`src/rtl/hazard_unit_mc_if.sv`:
```
// Hazard-unit bundle: pipeline status in, stage-register enables/clears out.
// master = pipeline/controller side, slave = hazard unit.
interface hazard_unit_mc_if #(
    parameter int RA_W  = 4,
    parameter int NSRC  = 3,
    parameter int CNT_W = 16
);
    logic [NSRC*RA_W-1:0] RAD;
    logic [NSRC*RA_W-1:0] RAE;
    logic [RA_W-1:0]      WA3E;
    logic [RA_W-1:0]      WA3M;
    logic [RA_W-1:0]      WA3W;
    logic                 MemtoRegE;
    logic                 MemtoRegM;
    logic                 RegWriteM;
    logic                 RegWriteW;
    logic                 PCWrD;
    logic                 CondExE;
    logic                 BranchTakenE;
    logic                 MemAccessM;
    logic                 MemReadyM;
    logic                 StallF;
    logic                 StallD;
    logic                 StallE;
    logic                 StallM;
    logic                 FlushD;
    logic                 FlushE;
    logic                 FlushW;
    logic [2*NSRC-1:0]    ForwardE;
    logic                 MemTimeout;
    logic [CNT_W-1:0]     StallCount;
    logic [CNT_W-1:0]     FlushCount;

    modport master (
        output RAD, RAE, WA3E, WA3M, WA3W,
        output MemtoRegE, MemtoRegM, RegWriteM, RegWriteW,
        output PCWrD, CondExE, BranchTakenE, MemAccessM, MemReadyM,
        input  StallF, StallD, StallE, StallM,
        input  FlushD, FlushE, FlushW, ForwardE,
        input  MemTimeout, StallCount, FlushCount
    );

    modport slave (
        input  RAD, RAE, WA3E, WA3M, WA3W,
        input  MemtoRegE, MemtoRegM, RegWriteM, RegWriteW,
        input  PCWrD, CondExE, BranchTakenE, MemAccessM, MemReadyM,
        output StallF, StallD, StallE, StallM,
        output FlushD, FlushE, FlushW, ForwardE,
        output MemTimeout, StallCount, FlushCount
    );
endinterface

```
`src/rtl/hazard_unit_mc.sv`:
```
// Hazard unit for the 5-stage F/D/E/M/W pipeline: forwarding, load-use,
// PC-write tracking, memory-wait stall with timeout and perf counters.
module hazard_unit_mc #(
    parameter int RA_W    = 4,
    parameter int NSRC    = 3,
    parameter int LDR_LAT = 1,
    parameter int PC_IDX  = 15,
    parameter int TIMEOUT = 64,
    parameter int CNT_W   = 16
) (
    input logic             clk,
    input logic             reset,
    hazard_unit_mc_if.slave hz
);
    localparam int WC_W = $clog2(TIMEOUT) + 1;
    localparam logic [WC_W-1:0] WC_MAX = WC_W'(TIMEOUT - 1);
    localparam logic [RA_W-1:0] PC_A   = RA_W'(PC_IDX);

    typedef enum logic {ST_RUN, ST_WAIT} state_t;

    state_t            state;
    logic [WC_W-1:0]   wait_cnt;
    logic              mem_timeout;
    logic [2:0]        pend;
    logic [CNT_W-1:0]  stall_cnt;
    logic [CNT_W-1:0]  flush_cnt;

    logic              ld_stall;
    logic              mem_stall;
    logic              m_block;
    logic              pcwr;
    logic              stall_f;
    logic              flush_d;
    logic              flush_e;
    logic [2*NSRC-1:0] fwd;

    // With a 2-cycle load, M-stage load data is not ready to forward
    assign m_block = (LDR_LAT == 2) && hz.MemtoRegM;

    always_comb begin
        ld_stall = 1'b0;
        fwd      = '0;
        for (int i = 0; i < NSRC; i++) begin
            if (hz.RAD[i*RA_W +: RA_W] != PC_A) begin
                if (hz.MemtoRegE &&
                    hz.RAD[i*RA_W +: RA_W] == hz.WA3E)
                    ld_stall = 1'b1;
                if (m_block &&
                    hz.RAD[i*RA_W +: RA_W] == hz.WA3M)
                    ld_stall = 1'b1;
            end
            if (hz.RAE[i*RA_W +: RA_W] != PC_A) begin
                if (hz.RegWriteM && !m_block &&
                    hz.RAE[i*RA_W +: RA_W] == hz.WA3M)
                    fwd[2*i +: 2] = 2'b10;
                else if (hz.RegWriteW &&
                         hz.RAE[i*RA_W +: RA_W] == hz.WA3W)
                    fwd[2*i +: 2] = 2'b01;
            end
        end
    end

    assign mem_stall = hz.MemAccessM && !hz.MemReadyM;
    assign pcwr      = hz.PCWrD | pend[0] | pend[1];
    assign stall_f   = ld_stall | pcwr | mem_stall;
    assign flush_d   = !mem_stall &
                       (pcwr | pend[2] | hz.BranchTakenE);
    assign flush_e   = !mem_stall & (ld_stall | hz.BranchTakenE);

    assign hz.StallF     = !reset & stall_f;
    assign hz.StallD     = !reset & (ld_stall | mem_stall);
    assign hz.StallE     = !reset & mem_stall;
    assign hz.StallM     = !reset & mem_stall;
    assign hz.FlushD     = reset | flush_d;
    assign hz.FlushE     = reset | flush_e;
    assign hz.FlushW     = reset | mem_stall;
    assign hz.ForwardE   = reset ? '0 : fwd;
    assign hz.MemTimeout = mem_timeout;
    assign hz.StallCount = stall_cnt;
    assign hz.FlushCount = flush_cnt;

    always_ff @(posedge clk) begin
        if (reset) begin
            state       <= ST_RUN;
            wait_cnt    <= '0;
            mem_timeout <= 1'b0;
            pend        <= '0;
            stall_cnt   <= '0;
            flush_cnt   <= '0;
        end else begin
            if (!mem_stall)
                pend <= {pend[1],
                         pend[0] & hz.CondExE,
                         hz.PCWrD & !ld_stall & !hz.BranchTakenE};
            // wait_cnt counts consecutive stalled cycles, entry cycle included
            unique case (state)
                ST_RUN: begin
                    if (mem_stall) begin
                        state    <= ST_WAIT;
                        wait_cnt <= WC_W'(1);
                    end else begin
                        wait_cnt <= '0;
                    end
                end
                ST_WAIT: begin
                    if (!mem_stall) begin
                        state    <= ST_RUN;
                        wait_cnt <= '0;
                    end else if (wait_cnt != WC_MAX) begin
                        wait_cnt <= wait_cnt + 1'b1;
                    end
                end
            endcase
            if (mem_stall && wait_cnt == WC_MAX)
                mem_timeout <= 1'b1;
            if (stall_f && stall_cnt != '1)
                stall_cnt <= stall_cnt + 1'b1;
            if ((flush_d | flush_e) && flush_cnt != '1)
                flush_cnt <= flush_cnt + 1'b1;
        end
    end
endmodule

```
`src/flat_wrapper.sv`:
```
// flat-port wrapper written by rule: the top's interface ports become plain ports
module hazard_unit_mc_flat 
#(
    parameter int RA_W    = 4,
    parameter int NSRC    = 3,
    parameter int LDR_LAT = 1,
    parameter int PC_IDX  = 15,
    parameter int TIMEOUT = 64,
    parameter int CNT_W   = 16
)
  (clk, reset, hz_RAD, hz_RAE, hz_WA3E, hz_WA3M, hz_WA3W, hz_MemtoRegE, hz_MemtoRegM, hz_RegWriteM, hz_RegWriteW, hz_PCWrD, hz_CondExE, hz_BranchTakenE, hz_MemAccessM, hz_MemReadyM, hz_StallF, hz_StallD, hz_StallE, hz_StallM, hz_FlushD, hz_FlushE, hz_FlushW, hz_ForwardE, hz_MemTimeout, hz_StallCount, hz_FlushCount);
  hazard_unit_mc_if #(.RA_W(RA_W), .NSRC(NSRC), .CNT_W(CNT_W)) hz_i ();
  input logic clk;
  input logic reset;
  input wire logic [$bits(hz_i.RAD)-1:0] hz_RAD;
  input wire logic [$bits(hz_i.RAE)-1:0] hz_RAE;
  input wire logic [$bits(hz_i.WA3E)-1:0] hz_WA3E;
  input wire logic [$bits(hz_i.WA3M)-1:0] hz_WA3M;
  input wire logic [$bits(hz_i.WA3W)-1:0] hz_WA3W;
  input wire logic [$bits(hz_i.MemtoRegE)-1:0] hz_MemtoRegE;
  input wire logic [$bits(hz_i.MemtoRegM)-1:0] hz_MemtoRegM;
  input wire logic [$bits(hz_i.RegWriteM)-1:0] hz_RegWriteM;
  input wire logic [$bits(hz_i.RegWriteW)-1:0] hz_RegWriteW;
  input wire logic [$bits(hz_i.PCWrD)-1:0] hz_PCWrD;
  input wire logic [$bits(hz_i.CondExE)-1:0] hz_CondExE;
  input wire logic [$bits(hz_i.BranchTakenE)-1:0] hz_BranchTakenE;
  input wire logic [$bits(hz_i.MemAccessM)-1:0] hz_MemAccessM;
  input wire logic [$bits(hz_i.MemReadyM)-1:0] hz_MemReadyM;
  output wire logic [$bits(hz_i.StallF)-1:0] hz_StallF;
  output wire logic [$bits(hz_i.StallD)-1:0] hz_StallD;
  output wire logic [$bits(hz_i.StallE)-1:0] hz_StallE;
  output wire logic [$bits(hz_i.StallM)-1:0] hz_StallM;
  output wire logic [$bits(hz_i.FlushD)-1:0] hz_FlushD;
  output wire logic [$bits(hz_i.FlushE)-1:0] hz_FlushE;
  output wire logic [$bits(hz_i.FlushW)-1:0] hz_FlushW;
  output wire logic [$bits(hz_i.ForwardE)-1:0] hz_ForwardE;
  output wire logic [$bits(hz_i.MemTimeout)-1:0] hz_MemTimeout;
  output wire logic [$bits(hz_i.StallCount)-1:0] hz_StallCount;
  output wire logic [$bits(hz_i.FlushCount)-1:0] hz_FlushCount;
  assign hz_i.RAD = hz_RAD;
  assign hz_i.RAE = hz_RAE;
  assign hz_i.WA3E = hz_WA3E;
  assign hz_i.WA3M = hz_WA3M;
  assign hz_i.WA3W = hz_WA3W;
  assign hz_i.MemtoRegE = hz_MemtoRegE;
  assign hz_i.MemtoRegM = hz_MemtoRegM;
  assign hz_i.RegWriteM = hz_RegWriteM;
  assign hz_i.RegWriteW = hz_RegWriteW;
  assign hz_i.PCWrD = hz_PCWrD;
  assign hz_i.CondExE = hz_CondExE;
  assign hz_i.BranchTakenE = hz_BranchTakenE;
  assign hz_i.MemAccessM = hz_MemAccessM;
  assign hz_i.MemReadyM = hz_MemReadyM;
  assign hz_StallF = hz_i.StallF;
  assign hz_StallD = hz_i.StallD;
  assign hz_StallE = hz_i.StallE;
  assign hz_StallM = hz_i.StallM;
  assign hz_FlushD = hz_i.FlushD;
  assign hz_FlushE = hz_i.FlushE;
  assign hz_FlushW = hz_i.FlushW;
  assign hz_ForwardE = hz_i.ForwardE;
  assign hz_MemTimeout = hz_i.MemTimeout;
  assign hz_StallCount = hz_i.StallCount;
  assign hz_FlushCount = hz_i.FlushCount;
  hazard_unit_mc #(.RA_W(RA_W), .NSRC(NSRC), .LDR_LAT(LDR_LAT), .PC_IDX(PC_IDX), .TIMEOUT(TIMEOUT), .CNT_W(CNT_W)) u_core (.clk(clk), .reset(reset), .hz(hz_i));
endmodule
```
`config.mk`:
```
export PLATFORM = asap7
export DESIGN_NAME = hazard_unit_mc_flat
export DESIGN_NICKNAME = d
export VERILOG_FILES = /design/src/rtl/hazard_unit_mc_if.sv /design/src/rtl/hazard_unit_mc.sv /design/src/flat_wrapper.sv
export SDC_FILE = /design/constraint.sdc
export NUM_CORES = 1
export LEC_CHECK = 0
export BUFFER_PORTS_ARGS = -buffer_cell BUFx4_ASAP7_75t_R
export CORE_MARGIN = 1
export CORE_UTILIZATION = 41
export CORNER = BC
export CTS_CLUSTER_SIZE = 30
export DETAILED_ROUTE_END_ITERATION = 10
export GPL_ROUTABILITY_DRIVEN = 0
export PLACE_DENSITY = 0.77
export REMOVE_ABC_BUFFERS = 1
export SETUP_SLACK_MARGIN = 15.0
export SYNTH_ARGS = -nofsm -noshare
export SYNTH_HDL_FRONTEND = slang
export SYNTH_SLANG_ARGS = --single-unit
export TNS_END_PERCENT = 5
```
`constraint.sdc`:
```
# times in ps, capacitances in fF
create_clock -name clk -period 240 [get_ports clk]
set_clock_uncertainty 15 [all_clocks]
set_input_delay 36 -clock clk [delete_from_list [all_inputs] [get_ports clk]]
set_output_delay 36 -clock clk [all_outputs]
set_load 5 [all_outputs]
```
`asap7_excerpts/config.mk`:
```
# Excerpt of asap7/config.mk
# The design's config.mk overrides what is set with ?=.
export DONT_USE_CELLS          = *x1p*_ASAP7* *xp*_ASAP7*
export DONT_USE_CELLS          += SDF* ICG*
export PLACE_DENSITY ?= 0.60
export MIN_ROUTING_LAYER       ?= M2
export MIN_CLK_ROUTING_LAYER   ?= M4
export MAX_ROUTING_LAYER       ?= M7
```
`asap7_excerpts/tech.lef`:
```
# Excerpt of asap7/lef/asap7_tech_1x_201209.lef
LAYER M2
  TYPE ROUTING ;
  DIRECTION HORIZONTAL ;
  WIDTH 0.018 ;
  PITCH 0.045 0.036 ;
END M2
LAYER M3
  TYPE ROUTING ;
  DIRECTION VERTICAL ;
  PITCH 0.036 ;
  WIDTH 0.018 ;
END M3
LAYER M4
  TYPE ROUTING ;
  DIRECTION HORIZONTAL ;
  PITCH 0.048 ;
  WIDTH 0.024 ;
END M4
LAYER M5
  TYPE ROUTING ;
  DIRECTION VERTICAL ;
  PITCH 0.048 ;
  WIDTH 0.024 ;
END M5
LAYER M6
  TYPE ROUTING ;
  DIRECTION HORIZONTAL ;
  PITCH 0.064 ;
  WIDTH 0.032 ;
END M6
LAYER M7
  TYPE ROUTING ;
  DIRECTION VERTICAL ;
  PITCH 0.064 ;
  WIDTH 0.032 ;
  TYPE ROUTING ;
  DIRECTION VERTICAL ;
END M7
# Excerpt of asap7/lef/asap7sc7p5t_28_R_1x_220121a.lef
SITE asap7sc7p5t
  CLASS CORE ;
  SIZE 0.054 BY 0.270 ;
END asap7sc7p5t
```
`asap7_excerpts/setRC.tcl`:
```
# Excerpt of asap7/setRC.tcl
# kohm/um and fF/um, for estimates until the routed wires are extracted.
set_layer_rc -layer M2 -resistance 4.62311E-02 -capacitance 1.84542E-01
set_layer_rc -layer M3 -resistance 3.63251E-02 -capacitance 1.53955E-01
set_layer_rc -layer M4 -resistance 2.03083E-02 -capacitance 1.89434E-01
set_layer_rc -layer M5 -resistance 1.93005E-02 -capacitance 1.71593E-01
set_layer_rc -layer M6 -resistance 1.18619E-02 -capacitance 1.76146E-01
set_layer_rc -layer M7 -resistance 1.25311E-02 -capacitance 1.47030E-01
set_wire_rc -signal -resistance 3.23151E-02 -capacitance 1.73323E-01
set_wire_rc -clock -resistance 5.13971E-02 -capacitance 1.44549E-01
```
`asap7_excerpts/cells.lib`:
```
/* Excerpt of the cell library that the flow read, with its values unchanged. Cells: for some kinds
   of gate, the type with the most total area after synthesis of the first run. Some cells of the
   worst setup path after synthesis of the first run are included. Some of that path's arcs have
   their delay table, in full. Of an arc's conditions, only those that set its delay on the path are
   kept. All files have the units and conditions of the first. Everything else is left out. */
/* asap7/lib/NLDM/asap7sc7p5t_AO_RVT_FF_nldm_211120.lib.gz */
library (asap7sc7p5t_AO_RVT_FF_nldm_211120) {
  delay_model : table_lookup;
  capacitive_load_unit (1,ff);
  leakage_power_unit : "1pW";
  time_unit : "1ps";
  voltage_unit : "1V";
  nom_temperature : 0;
  nom_voltage : 0.77;
  operating_conditions (PVT_0P77V_0C) {
    process : 1;
    temperature : 0;
    voltage : 0.77;
  }
  cell (AO21x1_ASAP7_75t_R) {
    area : 0.08748;
    leakage_power () {
      value : 82.0151;
    }
    pin (Y) {
      direction : output;
      function : "(A1 * A2) + (B)";
      max_capacitance : 46.08;
    }
    pin (A1) {
      direction : input;
      capacitance : 0.620008;
    }
    pin (A2) {
      direction : input;
      capacitance : 0.634173;
    }
    pin (B) {
      direction : input;
      capacitance : 0.634463;
    }
  }
}
/* asap7/lib/NLDM/asap7sc7p5t_INVBUF_RVT_FF_nldm_220122.lib.gz */
library (asap7sc7p5t_INVBUF_RVT_FF_nldm_211120) {
  cell (INVx1_ASAP7_75t_R) {
    area : 0.04374;
    leakage_power () {
      value : 32.6162;
    }
    pin (Y) {
      direction : output;
      function : "!A";
      max_capacitance : 46.08;
    }
    pin (A) {
      direction : input;
      capacitance : 0.683716;
    }
  }
}
/* asap7/lib/NLDM/asap7sc7p5t_OA_RVT_FF_nldm_211120.lib.gz */
library (asap7sc7p5t_OA_RVT_FF_nldm_211120) {
  lu_table_template (delay_template_7x7_x1) {
    variable_1 : input_net_transition;
    variable_2 : total_output_net_capacitance;
  }
  cell (OA21x2_ASAP7_75t_R) {
    area : 0.10206;
    pin (Y) {
      direction : output;
      function : "(A1 * B) + (A2 * B)";
      max_capacitance : 92.16;
      timing () {
        related_pin : "B";
        timing_sense : positive_unate;
        timing_type : combinational;
        when : "(A1 * !A2)";
        cell_rise (delay_template_7x7_x1) {
          index_1 ("5, 10, 20, 40, 80, 160, 320");
          index_2 ("1.44, 2.88, 5.76, 11.52, 23.04, 46.08, 92.16");
          values ( \
            "16.2206, 18.7715, 23.1502, 31.1067, 46.4611, 76.8978, 137.659", \
            "17.1387, 19.688, 24.067, 32.0298, 47.3849, 77.8255, 138.587", \
            "18.9316, 21.4773, 25.8598, 33.8223, 49.1643, 79.6105, 140.368", \
            "21.713, 24.3251, 28.7729, 36.8195, 52.1936, 82.6403, 143.418", \
            "25.7161, 28.3808, 32.8934, 40.9589, 56.4464, 86.9932, 147.727", \
            "31.0501, 33.8855, 38.5195, 46.6284, 62.1785, 92.6434, 153.608", \
            "37.5161, 40.666, 45.6937, 54.1401, 69.7116, 100.244, 161.192" \
          );
        }
      }
    }
    pin (A1) {
      direction : input;
      capacitance : 0.618357;
    }
    pin (A2) {
      direction : input;
      capacitance : 0.64849;
    }
    pin (B) {
      direction : input;
      capacitance : 0.636321;
    }
  }
}
/* asap7/lib/NLDM/asap7sc7p5t_SIMPLE_RVT_FF_nldm_211120.lib.gz */
library (asap7sc7p5t_SIMPLE_RVT_FF_nldm_250407) {
  lu_table_template (delay_template_7x7) {
    variable_1 : input_net_transition;
    variable_2 : total_output_net_capacitance;
  }
  cell (AND3x1_ASAP7_75t_R) {
    area : 0.08748;
    cell_leakage_power : 64.4823;
    leakage_power () {
      value : 64.4823;
    }
    pin (Y) {
      direction : output;
      function : "(A * B * C)";
      max_capacitance : 46.08;
    }
    pin (A) {
      direction : input;
      capacitance : 0.653322;
    }
    pin (B) {
      direction : input;
      capacitance : 0.612447;
    }
    pin (C) {
      direction : input;
      capacitance : 0.645417;
    }
  }
  cell (OR4x2_ASAP7_75t_R) {
    area : 0.11664;
    pin (Y) {
      direction : output;
      function : "(A) + (B) + (C) + (D)";
      max_capacitance : 92.16;
      timing () {
        related_pin : "B";
        timing_sense : positive_unate;
        timing_type : combinational;
        cell_fall (delay_template_7x7) {
          index_1 ("5, 10, 20, 40, 80, 160, 320");
          index_2 ("1.44, 2.88, 5.76, 11.52, 23.04, 46.08, 92.16");
          values ( \
            "29.8717, 33.1507, 38.3997, 46.9631, 61.7912, 89.2768, 142.968", \
            "30.8259, 34.1029, 39.3493, 47.9398, 62.7563, 90.2492, 143.932", \
            "32.9434, 36.2135, 41.4584, 50.0531, 64.878, 92.3593, 146.064", \
            "37.3771, 40.6596, 45.8911, 54.5205, 69.3496, 96.8391, 150.498", \
            "44.4799, 47.8801, 53.2879, 62.0729, 77.0979, 104.695, 158.35", \
            "56.2807, 59.8286, 65.4319, 74.3739, 89.5481, 117.317, 171.186", \
            "75.3103, 79.1121, 85.0391, 94.3249, 109.75, 137.565, 191.492" \
          );
        }
      }
    }
    pin (A) {
      direction : input;
      capacitance : 0.656953;
    }
    pin (B) {
      direction : input;
      capacitance : 0.61397;
    }
    pin (C) {
      direction : input;
      capacitance : 0.611683;
    }
    pin (D) {
      direction : input;
      capacitance : 0.629715;
    }
  }
  cell (XNOR2x2_ASAP7_75t_R) {
    area : 0.16038;
    cell_leakage_power : 154.365;
    leakage_power () {
      value : 154.365;
    }
    pin (Y) {
      direction : output;
      function : "(A * B) + (!A * !B)";
      max_capacitance : 92.16;
    }
    pin (A) {
      direction : input;
      capacitance : 1.08224;
    }
    pin (B) {
      direction : input;
      capacitance : 1.01434;
    }
  }
}
/* asap7/lib/NLDM/asap7sc7p5t_SEQ_RVT_FF_nldm_220123.lib */
library (asap7sc7p5t_SEQ_RVT_FF_nldm_220123) {
  lu_table_template (delay_template_7x7) {
    variable_1 : input_net_transition;
    variable_2 : total_output_net_capacitance;
  }
  cell (DFFHQNx1_ASAP7_75t_R) {
    area : 0.2916;
    leakage_power () {
      value : 150.698;
    }
    pin (QN) {
      direction : output;
      function : "IQN";
      max_capacitance : 46.08;
      timing () {
        related_pin : "CLK";
        timing_sense : non_unate;
        timing_type : rising_edge;
        cell_fall (delay_template_7x7) {
          index_1 ("5, 10, 20, 40, 80, 160, 320");
          index_2 ("0.72, 1.44, 2.88, 5.76, 11.52, 23.04, 46.08");
          values ( \
            "32.221, 35.789, 41.5655, 50.4255, 65.2031, 92.4605, 145.878", \
            "33.746, 37.3171, 43.095, 51.954, 66.7169, 93.9906, 147.409", \
            "36.461, 40.0331, 45.8049, 54.6668, 69.46, 96.7046, 150.123", \
            "40.3932, 43.9543, 49.7248, 58.5865, 73.3693, 100.627, 154.045", \
            "45.564, 49.1282, 54.8955, 63.7651, 78.5317, 105.809, 159.231", \
            "52.3004, 55.8437, 61.6145, 70.4879, 85.2735, 112.537, 165.966", \
            "60.604, 64.1543, 69.9242, 78.7897, 93.5819, 120.861, 174.31" \
          );
        }
      }
    }
    pin (CLK) {
      direction : input;
      capacitance : 0.52201;
    }
    pin (D) {
      direction : input;
      capacitance : 0.62135;
    }
    ff (IQN,IQNN) {
      clocked_on : "CLK";
      next_state : "!D";
    }
  }
}
```
The excerpt's cells in the synthesized netlist of the first run
{"cell": "DFFHQNx1", "n": 44, "area_um2": 12.830}
{"cell": "XNOR2x2", "n": 20, "area_um2": 3.208}
{"cell": "AND3x1", "n": 28, "area_um2": 2.449}
{"cell": "INVx1", "n": 51, "area_um2": 2.231}
{"cell": "AO21x1", "n": 25, "area_um2": 2.187}
{"cell": "OA21x2", "n": 9, "area_um2": 0.919}
{"cell": "OR4x2", "n": 1, "area_um2": 0.117}
{"cell": "types not in the excerpt (26)", "n": 169, "area_um2": 18.531}
{"cell": "all cells", "n": 347, "area_um2": 42.472}

Cell delays on the worst setup path before layout of the first run
OpenSTA, ideal clock, no wires.
{"block": "synth_path_start", "kind": "register -> register", "launch_clock_arrival_ps": 0.0}
{"cell": "DFFHQNx1", "arc": "CLK->QN", "edges": "rise->fall", "in_slew_ps": 0.0, "fanout": 5, "load_cap_fF": 4.32, "arc_delay_ps": 44.5, "t_out_ps": 44.5}
{"cell": "OR5x1", "arc": "C->Y", "edges": "fall->fall", "in_slew_ps": 31.5, "fanout": 1, "load_cap_fF": 0.69, "arc_delay_ps": 34.2, "t_out_ps": 78.7}
{"cell": "BUFx3", "arc": "A->Y", "edges": "fall->fall", "in_slew_ps": 11.4, "fanout": 7, "load_cap_fF": 5.13, "arc_delay_ps": 18.0, "t_out_ps": 96.7}
{"cell": "OR4x2", "arc": "B->Y", "edges": "fall->fall", "in_slew_ps": 11.8, "fanout": 6, "load_cap_fF": 4.81, "arc_delay_ps": 38.0, "t_out_ps": 134.7}
{"cell": "OA31x2", "arc": "A3->Y", "edges": "fall->fall", "in_slew_ps": 20.9, "fanout": 2, "load_cap_fF": 2.01, "arc_delay_ps": 21.7, "t_out_ps": 156.4}
{"cell": "OAI21x1", "arc": "B->Y", "edges": "fall->rise", "in_slew_ps": 11.5, "fanout": 5, "load_cap_fF": 3.21, "arc_delay_ps": 10.1, "t_out_ps": 166.6}
{"cell": "BUFx3", "arc": "A->Y", "edges": "rise->rise", "in_slew_ps": 25.7, "fanout": 10, "load_cap_fF": 7.51, "arc_delay_ps": 23.1, "t_out_ps": 189.6}
{"cell": "OA21x2", "arc": "A2->Y", "edges": "rise->rise", "in_slew_ps": 18.4, "fanout": 1, "load_cap_fF": 0.64, "arc_delay_ps": 17.5, "t_out_ps": 207.1}
{"cell": "OA21x2", "arc": "B->Y", "edges": "rise->rise", "in_slew_ps": 6.8, "fanout": 1, "load_cap_fF": 0.62, "arc_delay_ps": 15.1, "t_out_ps": 222.2}
{"block": "synth_path_end", "arrival_time_ps": 222.2, "t_required_ps": 209.9, "path_slack_ps": -12.3}

==> flow_metrics.py, run 1 <==
metrics = {
    "run_status": {
        "status": "finished, final reports clean",
    },
    "drt": {
        "drc": 0,
        "routed_wirelength_um": 925,
        "initialDrtViolationCount": 56,
        "via_per_inst": 6.42,
        "wire_per_inst_um": 1.69,
        "via_count": 3514,
        "dr.pass1.iters": 3,
        "ant_nets": 0,
    },
    "global_route": {
        "grt_use_total_pct": 7.74,
        "grt_max_degree": 30,
        "grt_pass1_vias": 3476,
        "grt_pass1_wl_um": 1540,
        "gr-total-overflow": 0,
    },
    "placed_design": {
        "dp_hpwl_um": 756,
        "port_buffers": 91,
    },
    "setup_path": {
        "path_max_fanout": 7,
        "critPathRequiredTime_ps": 268,
        "critical_path_class": "reg2reg",
        "crit_path_end_kind": "register",
        "startpoint_type": "register",
        "worstPathArrival_ps": 256,
    },
    "floorplan": {
        "core_um2": 101,
        "start_util_pct": 42.1,
        "num_io_pins": 93,
        "dieHeight_um": 12.2,
        "dieArea_um2": 148,
        "rows": 37,
        "fp.dieW_um": 12.2,
    },
    "sta": {
        "post-route-min-period_ps": 228,
        "final-hold-violation-count": 0,
        "report.final.setup_viol": 0,
        "period_share_pct": 94.9,
        "rsz0062_at_grt": "yes",
        "fmaxAchievable_mhz": 4390,
        "drv_slew": 0,
        "hold_slack_ps": 9.02,
        "worst_pin_slew_ps": 44.3,
        "maxSlewHeadroom_pct": 86.1,
    },
    "power": {
        "vdd_drop_max_mv": 4.31,
        "p_leak_nw": 40.5,
        "p_per_area_nw_per_um2": 10700,
    },
    "clock_network": {
        "root_buffer": "BUFx2",
        "tritoncts": "done",
        "cts_sinks": 44,
        "cts.htree.levels": 2,
        "clkTransAtPathRegs_ps": 30,
        "cts_buffers": 5,
        "cts_buffer_depth": 2,
        "insertion_delay_ps": 41,
    },
    "final_layout": {
        "nets": 519,
        "antenna_cells": 0,
        "post-route-util_pct": 56.8,
        "fillers": 552,
        "area_growth_pct": 34.9,
        "drive_above_1_share_pct": 46.9,
    },
    "synth": {
        "syn-cell-area_um2": 42.5,
        "seq_area_frac_synth_pct": 30.2,
        "ys_warn_count": 1,
        "syn_avg_cell_area_um2": 0.122,
        "ys_seq_elements": 44,
        "synth_cell_type_count": 33,
        "netlist_instances": 347,
    },
    "job": {
        "drv_cap": 0,
    },
    "min_path": {
        "hold_path_class": "in2reg",
    },
}
path summary, 6_finish.rpt:
path                                          startpoint                  endpoint  slack [ps]  cells after the start
worst max register to register   u_core.hz.StallCount[1]   u_core.hz.StallCount[2]          12                      7
worst min-delay path                       hz_MemAccessM              u_core.state           9                      3
worst min register to register  u_core.hz.StallCount[15]  u_core.hz.StallCount[15]          25                      1
worst max-delay path             u_core.hz.StallCount[1]   u_core.hz.StallCount[2]          12                      7
stage by stage:
| stage | total power (W) | setup TNS, ps | instance area [µm²] | instances | worst slack [ps] |
|---|---|---|---|---|---|
| after floorplan | 0.000391 | -80.3 | 41.4 | 334 | -10.6 |
| final | 0.000615 | 0 | 57.3 | 547 | 12.2 |
| after global placement | 0.000462 | -22.4 | 55.8 | 532 | -7.37 |
| after detailed placement | 0.000463 | -39.5 | 55.8 | 532 | -10.6 |
| after CTS | 0.000615 | 0 | 57.0 | 544 | 7.99 |
| after global routing | 0.000632 | 0 | 57.3 | 547 | 5.71 |
final cells by class:
| class | count | area [µm²] | area share, % |
|---|---|---|---|
| Multi-Input combinational cell | 239 | 26.4 | 46.0 |
| Timing Repair Buffer | 131 | 13.0 | 22.7 |
| Sequential cell | 44 | 12.8 | 22.4 |
| Inverter | 51 | 2.23 | 3.89 |
| Tap cell | 74 | 2.16 | 3.76 |
| Clock buffer | 7 | 0.671 | 1.17 |
| Clock inverter | 1 | 0.0729 | 0.127 |
cells in the final DEF, fill, tap and decap left out, types with 10 or more instances in the layout:
master	count
AND2x2	10
DFFHQNx1	44
OR3x1	18
OAI21x1	10
BUFx4	90
XNOR2x2	20
BUFx3	36
OA211x2	16
AO21x1	24
AND3x1	28
NAND2x1	12
INVx1	51
NOR2x1	18
OR4x1	12
registers in the layout (all words and copies together) (netlist names):
signal / count
u_core.hz.MemTimeout: 1
u_core.state: 1
u_core.pend: 3
u_core.hz.StallCount: 16
u_core.hz.FlushCount: 16
u_core.wait_cnt: 7
where the power goes:
group	internal (W)	switching [W]	leakage [nW]	total (W)
logic	0.0000969	0.0000781	32.7	0.000175
registers	0.000281	0.00000255	7.23	0.000283
clock network	0.0000643	0.0000926	0.538	0.000157
total	0.000442	0.000173	40.5	0.000615
synth_stat cells:
master / number / area, µm²
NAND2x1: 12 / 1.05
NOR3x1: 1 / 0.160
AND5x1: 3 / 0.350
AOI221x1: 1 / 0.204
OA21x2: 9 / 0.919
OR2x2: 9 / 0.787
XNOR2x2: 20 / 3.21
AOI21x1: 7 / 0.816
OR3x1: 18 / 1.57
AO32x1: 1 / 0.117
INVx1: 51 / 2.23
OA222x2: 1 / 0.175
OR4x2: 1 / 0.117
AND2x2: 10 / 0.875
AO31x2: 3 / 0.700
AND4x1: 8 / 0.816
AOI22x1: 2 / 0.292
AO211x2: 1 / 0.233
AOI211x1: 3 / 0.525
OR5x1: 8 / 0.933
AO22x1: 1 / 0.131
BUFx3: 4 / 0.350
NOR2x1: 18 / 1.57
XOR2x2: 9 / 1.44
BUFx2: 8 / 0.583
OA31x2: 2 / 0.437
AO21x1: 25 / 2.19
DFFHQNx1: 44 / 12.8
OR4x1: 12 / 1.22
AND3x1: 28 / 2.45
BUFx6f: 1 / 0.146
OA211x2: 16 / 1.87
OAI21x1: 10 / 1.17
layer usage:
layer  vias to the layer above  routed length (µm)  GRT usage (%)
M5                           0                  32           2.27
M1                        1465                   -              -
M2                        1809                 337           15.8
M6                           0                   0              0
M4                          35                 116           4.25
M7                           -                   0              0
M3                         205                 439           15.6
repair_timing:
item / in CTS / in global routing
endpoints found under the setup margin: 12 / 18
resized for setup: 3 / 1
hold buffers: 1 / 0
pin swaps: 4 / 3
gates cloned: 0 / 0
endpoints found under the hold margin: 1 / 0
setup buffers: 3 / 3
cells by family after synthesis:
| kind of cell | after synthesis | synth area share [%] |
|---|---|---|
| AOI/OAI and AO/OA | 82 | 23.0 |
| buffers and inverters | 64 | 7.79 |
| and+or+nand+nor | 128 | 28.0 |
| DFF | 44 | 30.2 |
| xor gates and xnor gates | 29 | 11.0 |
worst max-delay path, stage by stage (launching register included):
cell and delay, ps:
DFFHQNx1 43, OR4x1 34, OR5x1 41, OR2x2 22
OA21x2 17, BUFx6f 16, AO21x1 15, OA211x2 24
(Power assumes the default switching activity.)
==> inputs of run 2 (changes only) <==
- ABC_AREA: not set -> 1
- PLACE_DENSITY: 0.77 -> 0.76
==> run 2 against run 1 <==
  * Clock power up 11%
  * Clock-buffer cell count unchanged
  * Sequential power up 1%
  * Setup slack better by 2.4 ps
  * Sequential share of layout area down 3.4 points
  * Global-route usage down 0.89 points
  * Register-to-register slack better by 3 ps
  * Synthesized cell count up 22%
  * Total power up 11%
  * Design area up 18%
  * Combinational power up 29%
  * Critical path depth up 4
  * Critical endpoint is now hz_StallF
  * Largest cell class unchanged
  * Largest power group unchanged
==> flow_metrics.py, run 2 <==
metrics = {
    "final_layout": {
        "fillers": 651,
        "layout_commonest_cell": "BUFx4",
        "final_cells": 628,
        "layout_common_cells": "79 x BUFx4, 58 x INVx1, 43 x DFFHQNx1",
        "antenna_cells": 0,
        "nets": 593,
        "drive_above_1_share_pct": 48.4,
        "area_growth_pct": 30.5,
    },
    "synth": {
        "netlist_instances": 422,
        "ys.flop_type": "DFFHQNx1",
        "synth_area_leaders": "DFFHQNx1 25%, XOR2x2 8.3%, AOI21x1 8.1%, OAI21x1 7.6%, XNOR2x2 6.2%",
        "ys_warn_count": 1,
        "yosysMostFrequentCell": "INVx1",
        "synthTopCellsByCount": "63 x INVx1, 44 x DFFHQNx1, 36 x AOI21x1, 34 x OAI21x1, 32 x NAND2x1",
        "seq_area_frac_synth_pct": 24.7,
        "synth_top_area_share_pct": 24.7,
        "synth_top_area_cell": "DFFHQNx1",
        "syn_avg_cell_area_um2": 0.123,
        "synth_cell_type_count": 38,
        "async_reset_ff_share_pct": 0,
        "syn-cell-area_um2": 51.9,
        "ys_seq_elements": 44,
    },
    "global_route": {
        "m4_usage_pct": 3.01,
        "use_m3_pct": 14.4,
        "gr-max-usage-layer": "M3",
        "grt_pass1_wl_um": 1630,
        "grt_util_m2_pct": 14.0,
        "grt_use_total_pct": 6.84,
        "gr-total-overflow": 0,
        "grt_pass1_vias": 3779,
        "grt_max_degree": 33,
    },
    "drt": {
        "ant_nets": 0,
        "wire_per_inst_um": 1.53,
        "via_per_inst": 6.00,
        "drc": 0,
        "initialDrtViolationCount": 57,
        "routed_wirelength_um": 960,
        "dr.pass1.iters": 3,
        "via_count": 3766,
    },
    "sta": {
        "drv_slew": 0,
        "post-route-min-period_ps": 225,
        "maxSlewHeadroom_pct": 74.1,
        "fmaxAchievable_mhz": 4440,
        "layout_setup_ws_ps": 14.7,
        "final-hold-violation-count": 0,
        "period_share_pct": 93.9,
        "report.final.setup_viol": 0,
        "hold_slack_ps": 6.60,
        "rsz0062_at_grt": "yes",
        "worst_pin_slew_ps": 82.9,
    },
    "setup_path": {
        "max_stage_delay_ps": 18,
        "startpoint_type": "primary input",
        "slowest_stage": "BUFx6f",
        "critical_path_class": "in2out",
        "path_cells": "BUFx4, INVx1, AOI21x1, NAND2x1, NOR2x1, NAND2x1, NAND3x1, NOR2x1, AND2x4, NOR2x2, BUFx6f",
        "path_max_fanout": 3,
        "critPathRequiredTime_ps": 189,
        "crit_family": "simple AND/OR/NAND/NOR gates",
        "path_buf_inv": 3,
        "worstPathArrival_ps": 174,
        "crit_path_end_kind": "primary output",
    },
    "power": {
        "p_seq_share_pct": 41.8,
        "vdd_drop_max_mv": 6.17,
        "netSwitchingPower_w": 0.000204,
        "power_w": 0.000686,
        "p_leak_nw": 48.2,
        "p_int_w": 0.000481,
        "power_frac_comb_pct": 32.8,
        "power.clock.fraction_pct": 25.4,
        "p_per_area_nw_per_um2": 10100,
        "netSwitchingFraction_pct": 29.8,
    },
    "clock_network": {
        "tritoncts": "done",
        "clkTransAtPathRegs_ps": 18,
        "cts_sinks": 44,
        "cts.htree.levels": 2,
        "root_buffer": "BUFx4",
        "cts_buffers": 5,
        "cts_buffer_depth": 2,
        "insertion_delay_ps": 43,
    },
    "run_status": {
        "status": "finished, final reports clean",
    },
    "job": {
        "drv_cap": 0,
    },
    "floorplan": {
        "fp.dieW_um": 13.3,
        "num_io_pins": 93,
        "start_util_pct": 42.0,
        "core_um2": 124,
        "dieHeight_um": 13.3,
        "rows": 41,
        "dieArea_um2": 176,
    },
    "placed_design": {
        "dp.cells": 601,
        "dp_slack_ps": -9.83,
        "dp_hpwl_um": 791,
        "port_buffers": 91,
    },
    "min_path": {
        "hold_path_class": "in2reg",
    },
}
## run 2: cell types whose count changed after synthesis, sizes merged, moves of 6 or more
cell   delta
OR5       -8
OR3      -18
OA211    -15
OR4      -11
OR2       -8
AOI21    +29
NAND3     +6
OAI21    +24
INV      +22
NOR2     +14
NAND2    +37
AO21     -14
AND2      +9
XOR2     +19
## run 2: metal layers
metal | vias to the layer above | routed length, µm
M4 | 52 | 83
M1 | 1574 | -
M6 | 0 | 0
M7 | - | 0
M5 | 0 | 34
M3 | 182 | 485
M2 | 1958 | 356
## run 2: through the flow
step | util, % | area [µm²] | TNS [ps]
6_report | 54.8 | 67.8 | 0
5_1_grt | 54.8 | 67.8 | 0
4_1_cts | 53.3 | 65.9 | 0
3_5_place_dp | 51.8 | 64.2 | -14.1
3_3_place_gp | 51.8 | 64.2 | -10.4
2_1_floorplan | - | 50.3 | -1474
## run 2: worst paths after layout
| check | from | end | slack, ps | cells past startpoint |
|---|---|---|---|---|
| worst max-delay path | hz_RAD[5] | hz_StallF | 15 | 11 |
| worst min-delay path | hz_BranchTakenE | u_core.pend[0] | 7 | 3 |
| worst max register to register | u_core.hz.FlushCount[1] | u_core.hz.FlushCount[0] | 15 | 9 |
| worst min register to register | u_core.hz.FlushCount[15] | u_core.hz.FlushCount[15] | 22 | 1 |
## run 2: timing repair
action / 4_1_cts / 5_1_grt
setup buffers: 4 / 12
hold endpoints to repair: 3 / 1
setup endpoints to repair: 18 / 23
pin swaps: 16 / 25
hold buffers: 3 / 1
gates resized for setup: 17 / 26
## run 2: logic make-up after synthesis
logic type | after synthesis | synth area share [%]
buf+inv | 88 | 9.60
compound gates | 91 | 20.0
xor+xnor | 52 | 16.2
flops | 44 | 24.7
simple gates | 147 | 29.6
## run 2: final cells by class
cell class                      count  area (µm²)  area share, %
Sequential cell                    44        12.8           18.9
Timing Repair Buffer              132        13.8           20.3
Clock buffer                        7       0.816           1.20
Inverter                           73        3.51           5.18
Multi-Input combinational cell    290        34.5           50.8
Tap cell                           82        2.39           3.53
## run 2: tightest hold or removal path: cells and delay by family
family / cells / cell delay [ps]
and+or+nand+nor: 1 / 8
buffers and inverters: 1 / 16
AOI/OAI and AO/OA: 1 / 16
## run 2: power groups by stage
stage          combinational, W  sequential (W)  clock (W)
2_1_floorplan          0.000123        0.000298          0
3_3_place_gp           0.000204        0.000298          0
3_5_place_dp           0.000206        0.000298          0
4_1_cts                0.000213        0.000287   0.000178
5_1_grt                0.000233        0.000287   0.000186
6_report               0.000225        0.000287   0.000174
